<file path="config.mk">
export PLATFORM = asap7
export DESIGN_NAME = pulse_width_capture
export DESIGN_NICKNAME = d
export VERILOG_FILES = /design/src/rtl/pwc_pkg.sv /design/src/rtl/pwc_fifo.sv /design/src/rtl/pulse_width_capture.sv
export SDC_FILE = /design/constraint.sdc
export NUM_CORES = 1
export LEC_CHECK = 0
export ABC_AREA = 1
export BUFFER_PORTS_ARGS = -buffer_cell BUFx2_ASAP7_75t_R
export CAP_MARGIN = 10
export CORE_ASPECT_RATIO = 0.75
export CORE_MARGIN = 1
export CORE_UTILIZATION = 45
export CORNER = BC
export DETAILED_ROUTE_END_ITERATION = 7
export GPL_ROUTABILITY_DRIVEN = 0
export SLEW_MARGIN = 40
export SYNTH_ARGS = -nofsm -noshare
export SYNTH_HDL_FRONTEND = slang
export SYNTH_SLANG_ARGS = --single-unit
</file>
<file path="constraint.sdc">
# times in ps, capacitances in fF
create_clock -name clk -period 575 [get_ports clk]
set_clock_uncertainty 20 [all_clocks]
set_input_delay 57.5 -clock clk [delete_from_list [all_inputs] [get_ports clk]]
set_output_delay 57.5 -clock clk [all_outputs]
set_load 1 [all_outputs]
</file>
<file path="src/rtl/pwc_pkg.sv">
// Shared constants, width helper and result entry type for the pulse-width capture block.
package pwc_pkg;

  localparam int DEF_NUM_CH     = 2;
  localparam int DEF_Q_WIDTH    = 4;
  localparam int DEF_CNT_WIDTH  = 8;
  localparam int DEF_FIFO_DEPTH = 4;

  // Channel-index width; a single channel still needs one bit on the output port.
  function automatic int ch_width(input int num_ch);
    return (num_ch > 1) ? $clog2(num_ch) : 1;
  endfunction

  localparam int DEF_CH_W = ch_width(DEF_NUM_CH);

  typedef struct packed {
    logic [DEF_CH_W-1:0]      ch;
    logic [DEF_CNT_WIDTH-1:0] len;
    logic                     sat;
  } entry_t;

endpackage

</file>
<file path="src/rtl/pwc_fifo.sv">
// Synchronous FIFO with level counter; head reads as zero whenever the queue is empty.
module pwc_fifo
#(
  parameter  int WIDTH = 8,
  parameter  int DEPTH = 4,
  localparam int AW    = $clog2(DEPTH),
  localparam int LW    = AW + 1
) (
  input  logic             clk,
  input  logic             rst_n,
  input  logic             push,
  input  logic [WIDTH-1:0] push_data,
  input  logic             pop,
  output logic [WIDTH-1:0] pop_data,
  output logic             full,
  output logic             empty,
  output logic [LW-1:0]    level
);

  logic [WIDTH-1:0] mem [DEPTH];
  logic [AW-1:0]    wr_ptr;
  logic [AW-1:0]    rd_ptr;
  logic             do_push;
  logic             do_pop;

  assign full    = (level == LW'(DEPTH));
  assign empty   = (level == '0);
  assign do_push = push && !full;
  assign do_pop  = pop && !empty;

  // NOTE: the storage array is deliberately not reset; empty gates the head so stale words never leak out.
  always_ff @(posedge clk) begin
    if (do_push) mem[wr_ptr] <= push_data;
  end

  always_ff @(posedge clk or negedge rst_n) begin
    if (!rst_n) begin
      wr_ptr <= '0;
      rd_ptr <= '0;
      level  <= '0;
    end else begin
      if (do_push) wr_ptr <= wr_ptr + AW'(1);
      if (do_pop)  rd_ptr <= rd_ptr + AW'(1);
      unique case ({do_push, do_pop})
        2'b10:   level <= level + LW'(1);
        2'b01:   level <= level - LW'(1);
        default: level <= level;
      endcase
    end
  end

  assign pop_data = empty ? '0 : mem[rd_ptr];

endmodule

</file>
<file path="src/rtl/pulse_width_capture.sv">
// Multi-channel run-length capture: per-channel match counters, one pending slot per channel,
// a round-robin arbiter into a shared output FIFO, and a sticky overflow flag.
module pulse_width_capture
  import pwc_pkg::*;
#(
  parameter  int NUM_CH     = DEF_NUM_CH,
  parameter  int Q_WIDTH    = DEF_Q_WIDTH,
  parameter  int CNT_WIDTH  = DEF_CNT_WIDTH,
  parameter  int FIFO_DEPTH = DEF_FIFO_DEPTH,
  localparam int CH_W       = ch_width(NUM_CH),
  localparam int LVL_W      = $clog2(FIFO_DEPTH) + 1
) (
  input  logic                      clk,
  input  logic                      rst_n,
  input  logic                      en,
  input  logic [Q_WIDTH-1:0]        pattern,
  input  logic [Q_WIDTH-1:0]        mask,
  input  logic [CNT_WIDTH-1:0]      min_len,
  input  logic [NUM_CH*Q_WIDTH-1:0] q,
  output logic [NUM_CH-1:0]         active,
  output logic                      out_valid,
  input  logic                      out_ready,
  output logic [CH_W-1:0]           out_ch,
  output logic [CNT_WIDTH-1:0]      out_len,
  output logic                      out_sat,
  output logic [LVL_W-1:0]          fifo_level,
  output logic                      overflow,
  input  logic                      clr_ovf
);

  localparam logic [CNT_WIDTH-1:0] CNT_MAX = '1;
  localparam int                   ENTRY_W = CH_W + CNT_WIDTH + 1;

  logic [NUM_CH-1:0]              pend_valid;
  logic [NUM_CH-1:0]              grant;
  logic [NUM_CH-1:0]              drop;
  logic [NUM_CH-1:0][CNT_WIDTH:0] pend_word;

  logic                 grant_any;
  logic [CH_W-1:0]      grant_ch;
  logic [CNT_WIDTH:0]   grant_word;
  logic [CH_W-1:0]      rr_ptr;
  logic                 fifo_full;
  logic                 fifo_empty;
  logic [ENTRY_W-1:0]   push_data;
  logic [ENTRY_W-1:0]   head_data;

  for (genvar c = 0; c < NUM_CH; c++) begin : g_ch
    logic [CNT_WIDTH-1:0] cnt;
    logic                 sat;
    logic                 active_r;
    logic                 pend_v;
    logic [CNT_WIDTH-1:0] pend_len;
    logic                 pend_sat;
    logic                 match;
    logic                 keep;

    assign match    = ((q[c*Q_WIDTH +: Q_WIDTH] & mask) == (pattern & mask));
    assign keep     = en && !match && (cnt != '0) && (cnt >= min_len);
    assign grant[c] = grant_any && (grant_ch == CH_W'(c));
    // A finished run is lost only if the slot stays occupied through this edge.
    assign drop[c]  = keep && pend_v && !grant[c];

    // NOTE: sequential state uses <= so every register sees the pre-edge value of its neighbours.
    always_ff @(posedge clk or negedge rst_n) begin
      if (!rst_n) begin
        cnt      <= '0;
        sat      <= 1'b0;
        active_r <= 1'b0;
      end else if (!en || !match) begin
        cnt      <= '0;
        sat      <= 1'b0;
        active_r <= 1'b0;
      end else begin
        active_r <= 1'b1;
        if (cnt != CNT_MAX) begin
          cnt <= cnt + 1'b1;
          sat <= (cnt == CNT_MAX - 1'b1);
        end else begin
          sat <= 1'b1;
        end
      end
    end

    always_ff @(posedge clk or negedge rst_n) begin
      if (!rst_n) begin
        pend_v   <= 1'b0;
        pend_len <= '0;
        pend_sat <= 1'b0;
      end else if (keep && (!pend_v || grant[c])) begin
        pend_v   <= 1'b1;
        pend_len <= cnt;
        pend_sat <= sat;
      end else if (grant[c]) begin
        pend_v   <= 1'b0;
      end
    end

    assign active[c]     = active_r;
    assign pend_valid[c] = pend_v;
    assign pend_word[c]  = {pend_len, pend_sat};
  end

  // Round-robin search starting at rr_ptr, which always points one past the last grant.
  always_comb begin
    int              sum;
    logic [CH_W-1:0] idx;
    // NOTE: every always_comb output gets a default first so no path can infer a latch.
    grant_any  = 1'b0;
    grant_ch   = '0;
    grant_word = '0;
    sum        = 0;
    idx        = '0;
    for (int off = 0; off < NUM_CH; off++) begin
      sum = int'(rr_ptr) + off;
      if (sum >= NUM_CH) sum = sum - NUM_CH;
      idx = CH_W'(sum);
      if (!grant_any && pend_valid[idx]) begin
        grant_any  = 1'b1;
        grant_ch   = idx;
        grant_word = pend_word[idx];
      end
    end
    if (fifo_full) grant_any = 1'b0;
  end

  always_ff @(posedge clk or negedge rst_n) begin
    if (!rst_n) begin
      rr_ptr <= '0;
    end else if (grant_any) begin
      rr_ptr <= (grant_ch == CH_W'(NUM_CH - 1)) ? '0 : grant_ch + 1'b1;
    end
  end

  // Set has priority over clear so a drop in the clearing cycle is never hidden.
  always_ff @(posedge clk or negedge rst_n) begin
    if (!rst_n) begin
      overflow <= 1'b0;
    end else if (|drop) begin
      overflow <= 1'b1;
    end else if (clr_ovf) begin
      overflow <= 1'b0;
    end
  end

  assign push_data = {grant_ch, grant_word};

  pwc_fifo #(
    .WIDTH (ENTRY_W),
    .DEPTH (FIFO_DEPTH)
  ) u_fifo (
    .clk       (clk),
    .rst_n     (rst_n),
    .push      (grant_any),
    .push_data (push_data),
    .pop       (out_valid && out_ready),
    .pop_data  (head_data),
    .full      (fifo_full),
    .empty     (fifo_empty),
    .level     (fifo_level)
  );

  assign out_valid                  = !fifo_empty;
  assign {out_ch, out_len, out_sat} = head_data;

endmodule

</file>
## Word level (Yosys, flattened, before mapping)

Memories as Yosys holds them, arrays and structs flattened.
Cells that the tools add are included.

| operators by class | value |
|---|---|
| magnitude comparators | 6 |
| bitwise gates (word level) | 4 |
| mux-type cells | 38 |
| reduce and logical (&&, ||, !) cells | 42 |
| add/sub/neg operators | 10 |
| equal/unequal tests | 9 |

Operator list:

| operator | count |
|---|---|
| 9-bit two-way mux | 6 |
| 8-bit two-way mux | 4 |
| 1-bit two-way mux | 26 |
| 1-bit logical AND | 18 |
| 8-bit by 1-bit adder with 8-bit output (second input constant) | 2 |
| 8-bit == test (second input constant) | 2 |
| 8-bit greater-or-equal comparator | 2 |
| 8-bit != test (second input constant) | 2 |
| 8-bit nonzero test | 2 |
| 4-bit bitwise AND | 3 |
| 2-bit nonzero test | 6 |
| 1-bit logical NOT | 10 |
| 10-bit two-way mux | 1 |
| 4-bit == test | 2 |
| 3-bit one-hot mux with 2 select lines | 1 |
| 2-bit by 1-bit adder with 2-bit output (second input constant) | 2 |
| 1-bit logical OR | 4 |
| 1-bit by 2-bit less-than comparator with 1-bit output (second input constant) | 2 |
| 3-bit by 1-bit adder with 3-bit output (second input constant) | 1 |
| 3-bit == test (second input constant) | 1 |
| 3-bit logical NOT | 1 |
| 3-bit by 1-bit subtractor with 3-bit output (second input constant) | 1 |
| 1-bit by 1-bit adder with 2-bit output (second input constant) | 1 |
| 2-bit by 1-bit == test with 1-bit output (second input constant) | 1 |
| other kinds (7) | 8 |

| word-level totals | value |
|---|---|
| logic and storage cells | 127 |
| input bits | 29 |
| register bits after elaboration | 49 |
| RAM bits | 40 |
| memories kept | 1 |

Memories:

| memory | words | bits a word | read ports | clocked after memory_dff | write ports | line | source |
|---|---|---|---|---|---|---|---|
| u_fifo.mem | 4 | 10 | 1 | 0 | 1 | pwc_fifo.sv:20 | `logic [WIDTH-1:0] mem [DEPTH];` |

## Depth between registers and ports, before layout

Gate-level depths: netlist of the first run.

| depth | value |
|---|---|
| depth in word-level cells | 14 |
| gate-level depth with buffers | 9 |

## By module

Synthesis of the first run repeated with hierarchy kept, for this count alone.

| second synthesis, totals | value |
|---|---|
| cell total of the unflattened synthesis | 642 |
| area, all modules | 87.465 um2 |

Modules (own cells, without submodules):

| module | cells each | instances | seq. area each (um2) | area an instance (um2) |
|---|---|---|---|---|
| pulse_width_capture | 409 | 1 | 15.921 | 55.331 |
| pwc_fifo | 233 | 1 | 14.318 | 32.134 |

## Least setup slack after synthesis of the first run

No wires, ideal clock.

| timing | value |
|---|---|
| kind | input to register |
| start point | input port min_len[7] |
| end point | register overflow |
| arrival | 180.9 ps |
| path buffers | 2 |
| path slack | 359.1 ps |
| stages on the path | 9 |
| required time | 540.0 ps |
| library setup time | 15.0 ps |
| cells stage by stage | BUFx3 XOR2x2 NAND2x1 NOR2x1 OAI21x1 AOI21x1 BUFx3 NAND2x1 NAND2x1 |

| between the ends | value |
|---|---|
| longest elaborated chain between the ends | 6 |
| elaborated cells between the ends (all ways) | 11 |
| those cells by class | 2 x order compare; 1 x mux; 8 x reduce/logical |

Ends and longest elaborated chain:

| element | line | source |
|---|---|---|
| from (decl) | pulse_width_capture.sv:18 | `input logic [CNT_WIDTH-1:0] min_len,` |
| 8-bit greater-or-equal comparator | pulse_width_capture.sv:59 | `assign keep = en && !match && (cnt != '0) && (cnt >= min_len);` |
| 1-bit logical AND | pulse_width_capture.sv:59 |  |
| 1-bit logical AND (2 in a row) | pulse_width_capture.sv:62 | `assign drop[c] = keep && pend_v && !grant[c];` |
| 2-bit OR reduction (*) | pulse_width_capture.sv:139 | `end else if (\|drop) begin` |
| 1-bit two-way mux / 2-bit nonzero test (equally long branches) | - |  |
| to (signal assigned) | pulse_width_capture.sv:138 | `overflow <= 1'b0;` |
| to (signal assigned) | pulse_width_capture.sv:140 | `overflow <= 1'b1;` |
| to (signal assigned) | pulse_width_capture.sv:142 | `overflow <= 1'b0;` |
| to (decl) | pulse_width_capture.sv:27 | `output logic overflow,` |

Every way passes the cells marked *; elsewhere a longest branch is shown, timed or not.
A chain may end at the register's enable or synchronous reset.

## Worst setup path after layout of the first run

| timing | value |
|---|---|
| start point | register u_fifo.rd_ptr[1] |
| end point | output port out_ch |

| between the ends | value |
|---|---|
| longest elaborated chain between the ends | 2 |

Ends and longest elaborated chain:

| element | line | source |
|---|---|---|
| from (decl) | pwc_fifo.sv:22 | `logic [AW-1:0] rd_ptr;` |
| from (signal assigned) | pwc_fifo.sv:43 | `if (do_pop) rd_ptr <= rd_ptr + AW'(1);` |
| memory read 4 x 10 bit | - |  |
| 10-bit two-way mux | pwc_fifo.sv:52 | `assign pop_data = empty ? '0 : mem[rd_ptr];` |
| to (decl) | pulse_width_capture.sv:23 | `output logic [CH_W-1:0] out_ch,` |

Every way passes these cells.

==> impl_metrics.tcl, run 1 <==
set metrics [dict create \
    grt_max_degree 50 \
    seq_area_um2 30.2 \
    post-route-util_pct 50.3 \
    drive_gt1_share_pct 17.6 \
    setup-tns-final_ps 0 \
    finalSetupViolCount 0 \
    dpl_cell_area_um2 89.1 \
    drt-wirelength-per-cell_um 1.90 \
    firstDrtPassIters 3 \
    cts.htree.levels 3 \
    synth.area.top_cells "DFFASRHQNx1 22%, DFFHQNx1 14%, OAI21x1 10%, NAND2x1 9.8%, AO21x1 8.2%" \
    die_h_um 13.8 \
    viasPerCell 6.81 \
    area_growth_pct 9.28 \
    synth-compound-area-share_pct 26.5 \
    num_rows 43 \
    synth.largest_area_cell "DFFASRHQNx1" \
    cp-start-kind "flip-flop" \
    endpoint_kind "output port" \
    synth_top_area_share_pct 22.1 \
    layout_commonest_cell "NAND2x1" \
    power.leakage_nw 49.4 \
    drv_slew 0 \
    hold_class "in2async" \
    core_area_um2 182 \
    worst-path-max-fanout 22 \
    synth_fa_ha_area_share_pct 0 \
    synth.cell_area_um2 83.9 \
    numCtsBuffers 9 \
    clk_latency_ps 50 \
    fin_nets 758 \
    yosys_warnings 1 \
    post-place-ws_ps 261 \
    postCtsSetupBuffers 0 \
    fin_crit_ps 372 \
    fin_cells 819 \
    num_io_pins 46 \
    drt_wl_total_um 1560 \
    global_route.usage.total_pct 7.92 \
    grt_pass1_wl_um 2560 \
    power_mw 0.697 \
    critPathRequiredTime_ps 498 \
    synth-simple-area-share_pct 22.8 \
    cts_tree "built" \
    cts-root-buf "BUFx4" \
    syn_area_per_cell_um2 0.129 \
    tightestPinTransition_ps 176 \
    power.density_nw_per_um2 7600 \
    synth.distinct_cells 31 \
    clk_pin_slew_ps 22 \
    slew_headroom_pct 44.9 \
    die_w_um 17.8 \
    synth_xor_area_share_pct 6.53 \
    post_synth_inst_count 652 \
    layout_common_cells "94 x NAND2x1, 87 x INVx1, 79 x AO21x1" \
    initial_utilization_pct 46.0 \
    clock_sinks 89 \
    drt_iter0_markers 76 \
    drc 0 \
    critPathArrivalTime_ps 295 \
    ys_seq_area_share_pct 36.0 \
    clockBufferDepth 2 \
    fin_crit_sh_pct 64.8 \
    hold_ws_ps 4.45 \
    grt-ovfl-total 0 \
    multi_input_area_um2 46.8 \
    grt_pass1_vias 5390 \
    io_buffers 45 \
    routed-via-count 5581 \
    max_freq_mhz 2690 \
    synth-seq-cells 89 \
    ir_drop_v 0.00503 \
    hold_viol 0 \
    rsz0062_at_grt "false" \
    fin_area_um2 91.7 \
    nFillCells 991 \
    dp_cells 798 \
    ant_nets 0 \
    status "complete, no violations" \
    diodes 0 \
    drv_cap 0 \
    fin_ws_ps 203 \
    synth_comb_area_leader "compound AO/OA/AOI/OAI gates" \
    dieArea_um2 246 \
    dp_hpwl_um 1200 \
    worst-setup-path-type "reg2out" \
]
-- critical path, cell delays in order (launching register included) --
cell,delay (ps)
DFFASRHQNx1,92
INVx1,70
AO21x1,32
AO21x1,17
AOI21x1,9
BUFx2,17
-- power by group --
| part | switching (mW) | total [mW] | leakage [nW] | internal (mW) |
|---|---|---|---|---|
| combinational | 0.156 | 0.293 | 37.0 | 0.137 |
| sequential | 0.0405 | 0.273 | 11.3 | 0.233 |
| clock | 0.0817 | 0.131 | 1.09 | 0.0488 |
-- sequential cells by signal (all words and copies together), names as in the netlist, 2 cells and up --
name	cells
g_ch.active_r	2
g_ch.cnt	16
g_ch.pend_len	16
g_ch.pend_sat	2
g_ch.pend_v	2
g_ch.sat	2
u_fifo.level	3
u_fifo.mem	40
u_fifo.rd_ptr	2
u_fifo.wr_ptr	2
-- cells in the mapped netlist (all sizes together) --
master       n
AO32         1
OR2          1
XOR2        29
TIEHI        1
NOR2        55
OAI22        9
AND3         6
AOI22        9
DFFHQN      40
DFFASRHQN   49
NAND3       18
XNOR2        5
AND4         1
OR4          1
OAI21       75
OA21         3
NAND2      100
OR3          2
AND2        13
AOI21       29
AO22         1
INV         91
AO21        79
BUF         34
-- timing repair --
item,CTS,global route
hold buffers,0,4
endpoints found under the hold margin,0,12
gates resized for setup,0,0
-- path summary, 6_finish.rpt --
| path | start | endpoint | slack [ps] | depth (start not counted) |
|---|---|---|---|---|
| max | u_fifo.rd_ptr[1]$_DFFE_PN0P_ | out_ch | 203 | 5 |
| min | rst_n | g_ch[0].active_r$_DFF_PN0_ | 4 | 3 |
| max reg2reg | rr_ptr$_DFFE_PN0P_ | overflow$_DFFE_PN0P_ | 271 | 8 |
| min reg2reg | u_fifo.mem[0][9]$_DFFE_PP_ | u_fifo.mem[0][9]$_DFFE_PP_ | 17 | 1 |
| max in group asynchronous | rst_n | g_ch[1].cnt[5]$_DFFE_PN0P_ | 477 | 4 |
| min in group clk | out_ready | u_fifo.level[2]$_DFFE_PN0P_ | 9 | 3 |
-- routing by layer --
metal | share of wire, % | up-vias | wire (um) | GRT usage (%)
M7 | 0 | - | 0 | 0
M6 | 0 | 0 | 0 | 0
M5 | 3.1 | 0 | 49 | 2.28
M4 | 5.7 | 53 | 89 | 1.92
M3 | 46 | 208 | 715 | 14.5
M2 | 45 | 3130 | 706 | 20.2
M1 | - | 2190 | - | -
-- logic make-up after synthesis --
family                    count (synthesis)
AOI/OAI and AO/OA                       206
buffers and inverters                   125
DFF                                      89
and+or+nand+nor                         197
xor gates and xnor gates                 34
other                                     1
-- final cells by class --
cell class	instances	area share [%]
tie	49	2.34
clock buffer	11	1.21
sequential	89	33.0
inverter	91	4.40
clock inverter	4	0.620
tap	86	2.73
timing repair buffer	52	4.69
multi-input combinational	437	51.0
No activity file was read; power rests on OpenSTA's default activity.
==> inputs of run 2 (changes only) <==
Clock period 575 ps to 370 ps, I/O delays scaled along.
==> run 2 against run 1 <==
Net effect: combinational power is 62% higher; die area stayed put; clock-buffer cell count is 1 lower.
==> impl_metrics.tcl, run 2 (same netlist as run 1, synthesis figures left out) <==
set metrics [dict create \
    drc 0 \
    dp_hpwl_um 1200 \
    die_h_um 13.8 \
    routed-via-count 5572 \
    grt_pass1_vias 5291 \
    cts.htree.levels 3 \
    critPathRequiredTime_ps 313 \
    grt-ovfl-total 0 \
    tightestPinTransition_ps 160 \
    initial_utilization_pct 46.0 \
    num_io_pins 46 \
    reg2reg_from "u_fifo.level[0]$_DFFE_PN0P_" \
    cp-start-kind "flip-flop" \
    endpoint "out_sat" \
    endpoint_kind "output port" \
    clockBufferDepth 2 \
    drv_cap 0 \
    slew_headroom_pct 50.1 \
    finalSetupViolCount 0 \
    clk_pin_slew_ps 23 \
    worst-setup-path-type "reg2out" \
    ir_drop_v 0.00734 \
    drt-wirelength-per-cell_um 1.93 \
    diodes 0 \
    power.leakage_nw 50.6 \
    drt_iter0_markers 92 \
    max_freq_mhz 3380 \
    layout_commonest_cell "NAND2x1" \
    startpoint "u_fifo.rd_ptr[0]$_DFFE_PN0P_" \
    fin_crit_sh_pct 80.1 \
    global_route.usage.total_pct 8.11 \
    cts-root-buf "BUFx4" \
    clk_latency_ps 52 \
    reg2reg_setup_slack_ps 89 \
    rsz0062_at_grt "false" \
    grt_pass1_wl_um 2590 \
    fin_nets 767 \
    wl_m2_um 746 \
    drt_wl_total_um 1600 \
    num_rows 43 \
    numCtsBuffers 9 \
    worst-path-max-fanout 12 \
    firstDrtPassIters 4 \
    cts_tree "built" \
    largestRegisters "u_fifo.mem x40, g_ch.cnt x16, g_ch.pend_len x16" \
    wl_m3_um 700 \
    worstRegToRegCells 4 \
    critPathArrivalTime_ps 239 \
    clock_sinks 89 \
    reg2reg_to "u_fifo.mem[2][1]$_DFFE_PP_" \
    core_area_um2 182 \
    power_mw 1.14 \
    largest_register_ff_count 40 \
    routed-wl-m4_um 108 \
    drv_slew 0 \
    setup-tns-final_ps 0 \
    power.density_nw_per_um2 12300 \
    status "complete, no violations" \
    area_growth_pct 10.9 \
    hold_class "in2async" \
    drive_gt1_share_pct 18.7 \
    io_buffers 45 \
    ant_nets 0 \
    viasPerCell 6.72 \
    fin_crit_ps 296 \
    layout_common_cells "94 x NAND2x1, 87 x INVx1, 79 x AO21x1" \
    grt_max_degree 50 \
    dieArea_um2 246 \
    hold_viol 0 \
    largest-register "u_fifo.mem" \
    die_w_um 17.8 \
]
[run 2: changes by cell type in the layout (fill, tap and decap cells not counted)]
cell          delta
BUFx16f          -1
BUFx2            +4
CKINVDCx6p67     +1
BUFx3            +4
INVx3            -1
BUFx24           +1
BUFx10           +1
CKINVDCx5p33     -1
INVx5            +2
CKINVDCx8        +1
BUFx4f           -1
[run 2: repair_timing]
item,4_1_cts,5_1_grt
setup buffers,0,0
hold endpoints to repair,24,13
resized for setup,0,0
hold buffers,7,2
[run 2: layout make-up]
cell class / instances / area [um^2]
clock buffers: 10 / 1.36
clock inverters: 6 / 1.05
fillers: 997 / 89.4
inverters: 91 / 4.04
multi-input cells: 437 / 46.8
flip-flops and latches: 89 / 30.2
well taps: 86 / 2.51
tie cells: 49 / 2.14
repair buffers: 61 / 4.90
[run 2: metrics by stage]
stage	setup WS (ps)	utilization [%]	hold slack, ps	cell area (um^2)	std cells
floorplan	163	-	0.0965	86.0	700
global placement	95.0	49.0	16.4	89.4	802
detailed placement	90.7	49.0	16.7	89.4	802
CTS	73.6	50.6	1.65	92.4	825
global route	61.2	51.0	-0.618	93.0	829
finish	73.7	51.0	1.10	93.0	829
[run 2: per-layer routing]
| layer | part of all wire [%] | track usage (%) |
|---|---|---|
| M2 | 47 | 21.4 |
| M3 | 44 | 14.1 |
| M4 | 6.8 | 2.63 |
| M5 | 2.4 | 1.78 |
| M6 | 0 | 0 |
| M7 | 0 | 0 |
[run 2: power by group]
group	total [mW]	internal [mW]	switching (mW)
registers	0.410	0.361	0.0485
logic	0.476	0.215	0.261
clock network	0.258	0.110	0.148
[run 2: worst min path at each step]
stage                                     startpoint                          to  slack [ps]  depth (start not counted)
after floorplan                                rst_n  g_ch[0].active_r$_DFF_PN0_         0.1                          0
after global placement    u_fifo.mem[0][9]$_DFFE_PP_  u_fifo.mem[0][9]$_DFFE_PP_          16                          1
after detailed placement  u_fifo.mem[2][9]$_DFFE_PP_  u_fifo.mem[2][9]$_DFFE_PP_          17                          1
after CTS                                    mask[3]  g_ch[0].cnt[0]$_DFFE_PN0P_           2                          5
after global routing                           rst_n  g_ch[0].active_r$_DFF_PN0_        -0.6                          4
final                                          rst_n  g_ch[0].active_r$_DFF_PN0_           1                          4
[run 2: critical path, cell delays in order, from the launching register on]
cell and delay (ps):
DFFASRHQNx1 68, INVx1 47, AO21x1 25, AO21x1 17, AOI21x1 9, BUFx2 16
==> inputs of run 3 (changes only) <==
Settings changed: PLACE_DENSITY set to 0.67.
Clock period 370 ps to 260 ps, I/O delays scaled along.
==> run 3 against run 2 <==
Net effect: the run now ends with negative hold slack unresolved; global-route usage hardly changed; critical path depth stayed put; sequential power is 38% higher; non-clock buffer count is 16 higher; via count is 3.4% higher; critical endpoint is now out_len[2]; hold slack worse by 2.8 ps.
==> impl_metrics.tcl, run 3 (same netlist as run 1, synthesis figures left out) <==
set metrics [dict create \
    dp_hpwl_um 1210 \
    num_io_pins 46 \
    num_rows 43 \
    drt_iter0_markers 113 \
    routed-via-count 5764 \
    max_freq_mhz 4090 \
    use_m3_pct 15.3 \
    drv_slew 0 \
    diodes 0 \
    grt_max_degree 44 \
    clockBufferDepth 2 \
    layout_common_cells "94 x NAND2x1, 86 x INVx1, 79 x AO21x1" \
    endpoint_kind "output port" \
    power.density_nw_per_um2 17500 \
    hold_ws_ps -1.71 \
    grt.m4_usage_pct 2.31 \
    viasPerCell 6.82 \
    ir_drop_v 0.00932 \
    crit_slowest_cell "DFFASRHQNx1" \
    worst-path-max-fanout 12 \
    reg2reg_setup_slack_ps 32 \
    clk_latency_ps 52 \
    grt_use_m2_pct 20.0 \
    core_area_um2 182 \
    drc 0 \
    critPathRequiredTime_ps 214 \
    dieArea_um2 246 \
    tightestPinTransition_ps 167 \
    startpoint "u_fifo.rd_ptr[0]$_DFFE_PN0P_" \
    drive_gt1_share_pct 20.6 \
    drt_wl_total_um 1580 \
    path_cells "INVx1, AO21x1, AO21x1, AOI21x1, BUFx2" \
    fin_area_um2 94.1 \
    postCtsSetupBuffers 0 \
    critical_path.top_delay_family "compound AO/OA/AOI/OAI gates" \
    status "complete, but fails checks" \
    wl_m3_um 739 \
    crit_top_cell "AO21x1" \
    reg2reg_from "g_ch[0].cnt[5]$_DFFE_PN0P_" \
    numCtsBuffers 9 \
    area_growth_pct 12.1 \
    dpl_cell_area_um2 90.6 \
    reg2reg_to "g_ch[0].pend_len[2]$_DFFE_PN0P_" \
    power.leakage_nw 51.9 \
    drv_cap 0 \
    rsz0062_at_grt "false" \
    initial_utilization_pct 46.0 \
    cpPeakStageDelay_ps 45 \
    slew_headroom_pct 47.7 \
    grt_pass1_wl_um 2610 \
    clock_sinks 89 \
    io_buffers 45 \
    cts.htree.levels 3 \
    routed-wl-m4_um 112 \
    fin_crit_sh_pct 94.1 \
    cts_tree "built" \
    cts-root-buf "BUFx4" \
    worstRegToRegCells 8 \
    layout_commonest_cell "NAND2x1" \
    path_buf_inv 2 \
    hold_viol 3 \
    clk_pin_slew_ps 24 \
    fin_crit_ps 245 \
    cp-start-kind "flip-flop" \
    setup-tns-final_ps 0 \
    cp.depth 5 \
    fin_nets 783 \
    endpoint "out_len[2]" \
    die_w_um 17.8 \
    largest_register_ff_count 40 \
    wl_m2_um 679 \
    failed_checks "negative hold slack" \
    largest-register "u_fifo.mem" \
    grt_busiest_layer "M2" \
    finalSetupViolCount 0 \
    drt-wirelength-per-cell_um 1.87 \
    ant_nets 0 \
    critPathArrivalTime_ps 199 \
    power_mw 1.65 \
    firstDrtPassIters 3 \
    grt_pass1_vias 5587 \
    global_route.usage.total_pct 8.09 \
    largestRegisters "u_fifo.mem x40, g_ch.cnt x16, g_ch.pend_len x16" \
    worst-setup-path-type "reg2out" \
    hold_class "in2async" \
    die_h_um 13.8 \
    grt-ovfl-total 0 \
]
run 3: metal layers:
| metal | vias to the layer above | part of all wire [%] |
|---|---|---|
| M5 | 0 | 2.9 |
| M1 | 2242 | - |
| M4 | 44 | 7.1 |
| M7 | - | 0 |
| M3 | 266 | 47 |
| M2 | 3212 | 43 |
| M6 | 0 | 0 |
run 3: power breakdown:
part	switching [mW]	total [mW]	internal (mW)
sequential	0.0517	0.566	0.514
combinational	0.393	0.715	0.322
clock	0.206	0.367	0.160
run 3: what timing repair did:
action	CTS	global route
endpoints found under the hold margin	64	0
endpoints found under the setup margin	9	0
hold buffers	14	0
resized for setup	1	0
run 3: how the worst min path moves through the flow:
| stage | endpoint | cells after the start | startpoint |
|---|---|---|---|
| floorplan | g_ch[0].active_r$_DFF_PN0_ | 0 | rst_n |
| global placement | u_fifo.mem[0][9]$_DFFE_PP_ | 1 | u_fifo.mem[0][9]$_DFFE_PP_ |
| detailed placement | u_fifo.mem[2][9]$_DFFE_PP_ | 1 | u_fifo.mem[2][9]$_DFFE_PP_ |
| CTS | g_ch[0].active_r$_DFF_PN0_ | 4 | en |
| global route | g_ch[0].active_r$_DFF_PN0_ | 4 | en |
| finish | g_ch[0].cnt[4]$_DFFE_PN0P_ | 3 | rst_n |
run 3: layout make-up:
class                   count  area, um^2
tie cells                  49        2.14
repair buffers             77        5.93
well taps                  86        2.51
inverters                  91        4.05
multi-input cells         437        46.8
flip-flops and latches     89        30.2
clock inverters             5       0.962
clock buffers              11        1.47
fillers                   973        88.3
run 3: tightest hold or removal path, cell delays in order:
cell and delay [ps]:
BUFx2 10, BUFx2 11, BUFx2 47
run 3: through the flow:
step	hold slack [ps]	setup WS, ps	utilization (%)	instances
final	-1.71	15.4	51.6	845
after global routing	0.0564	8.07	51.6	845
after CTS	0.713	16.7	51.6	845
after detailed placement	17.3	36.4	49.7	815
after global placement	16.2	40.5	49.7	815
after floorplan	-10.9	53.1	-	700
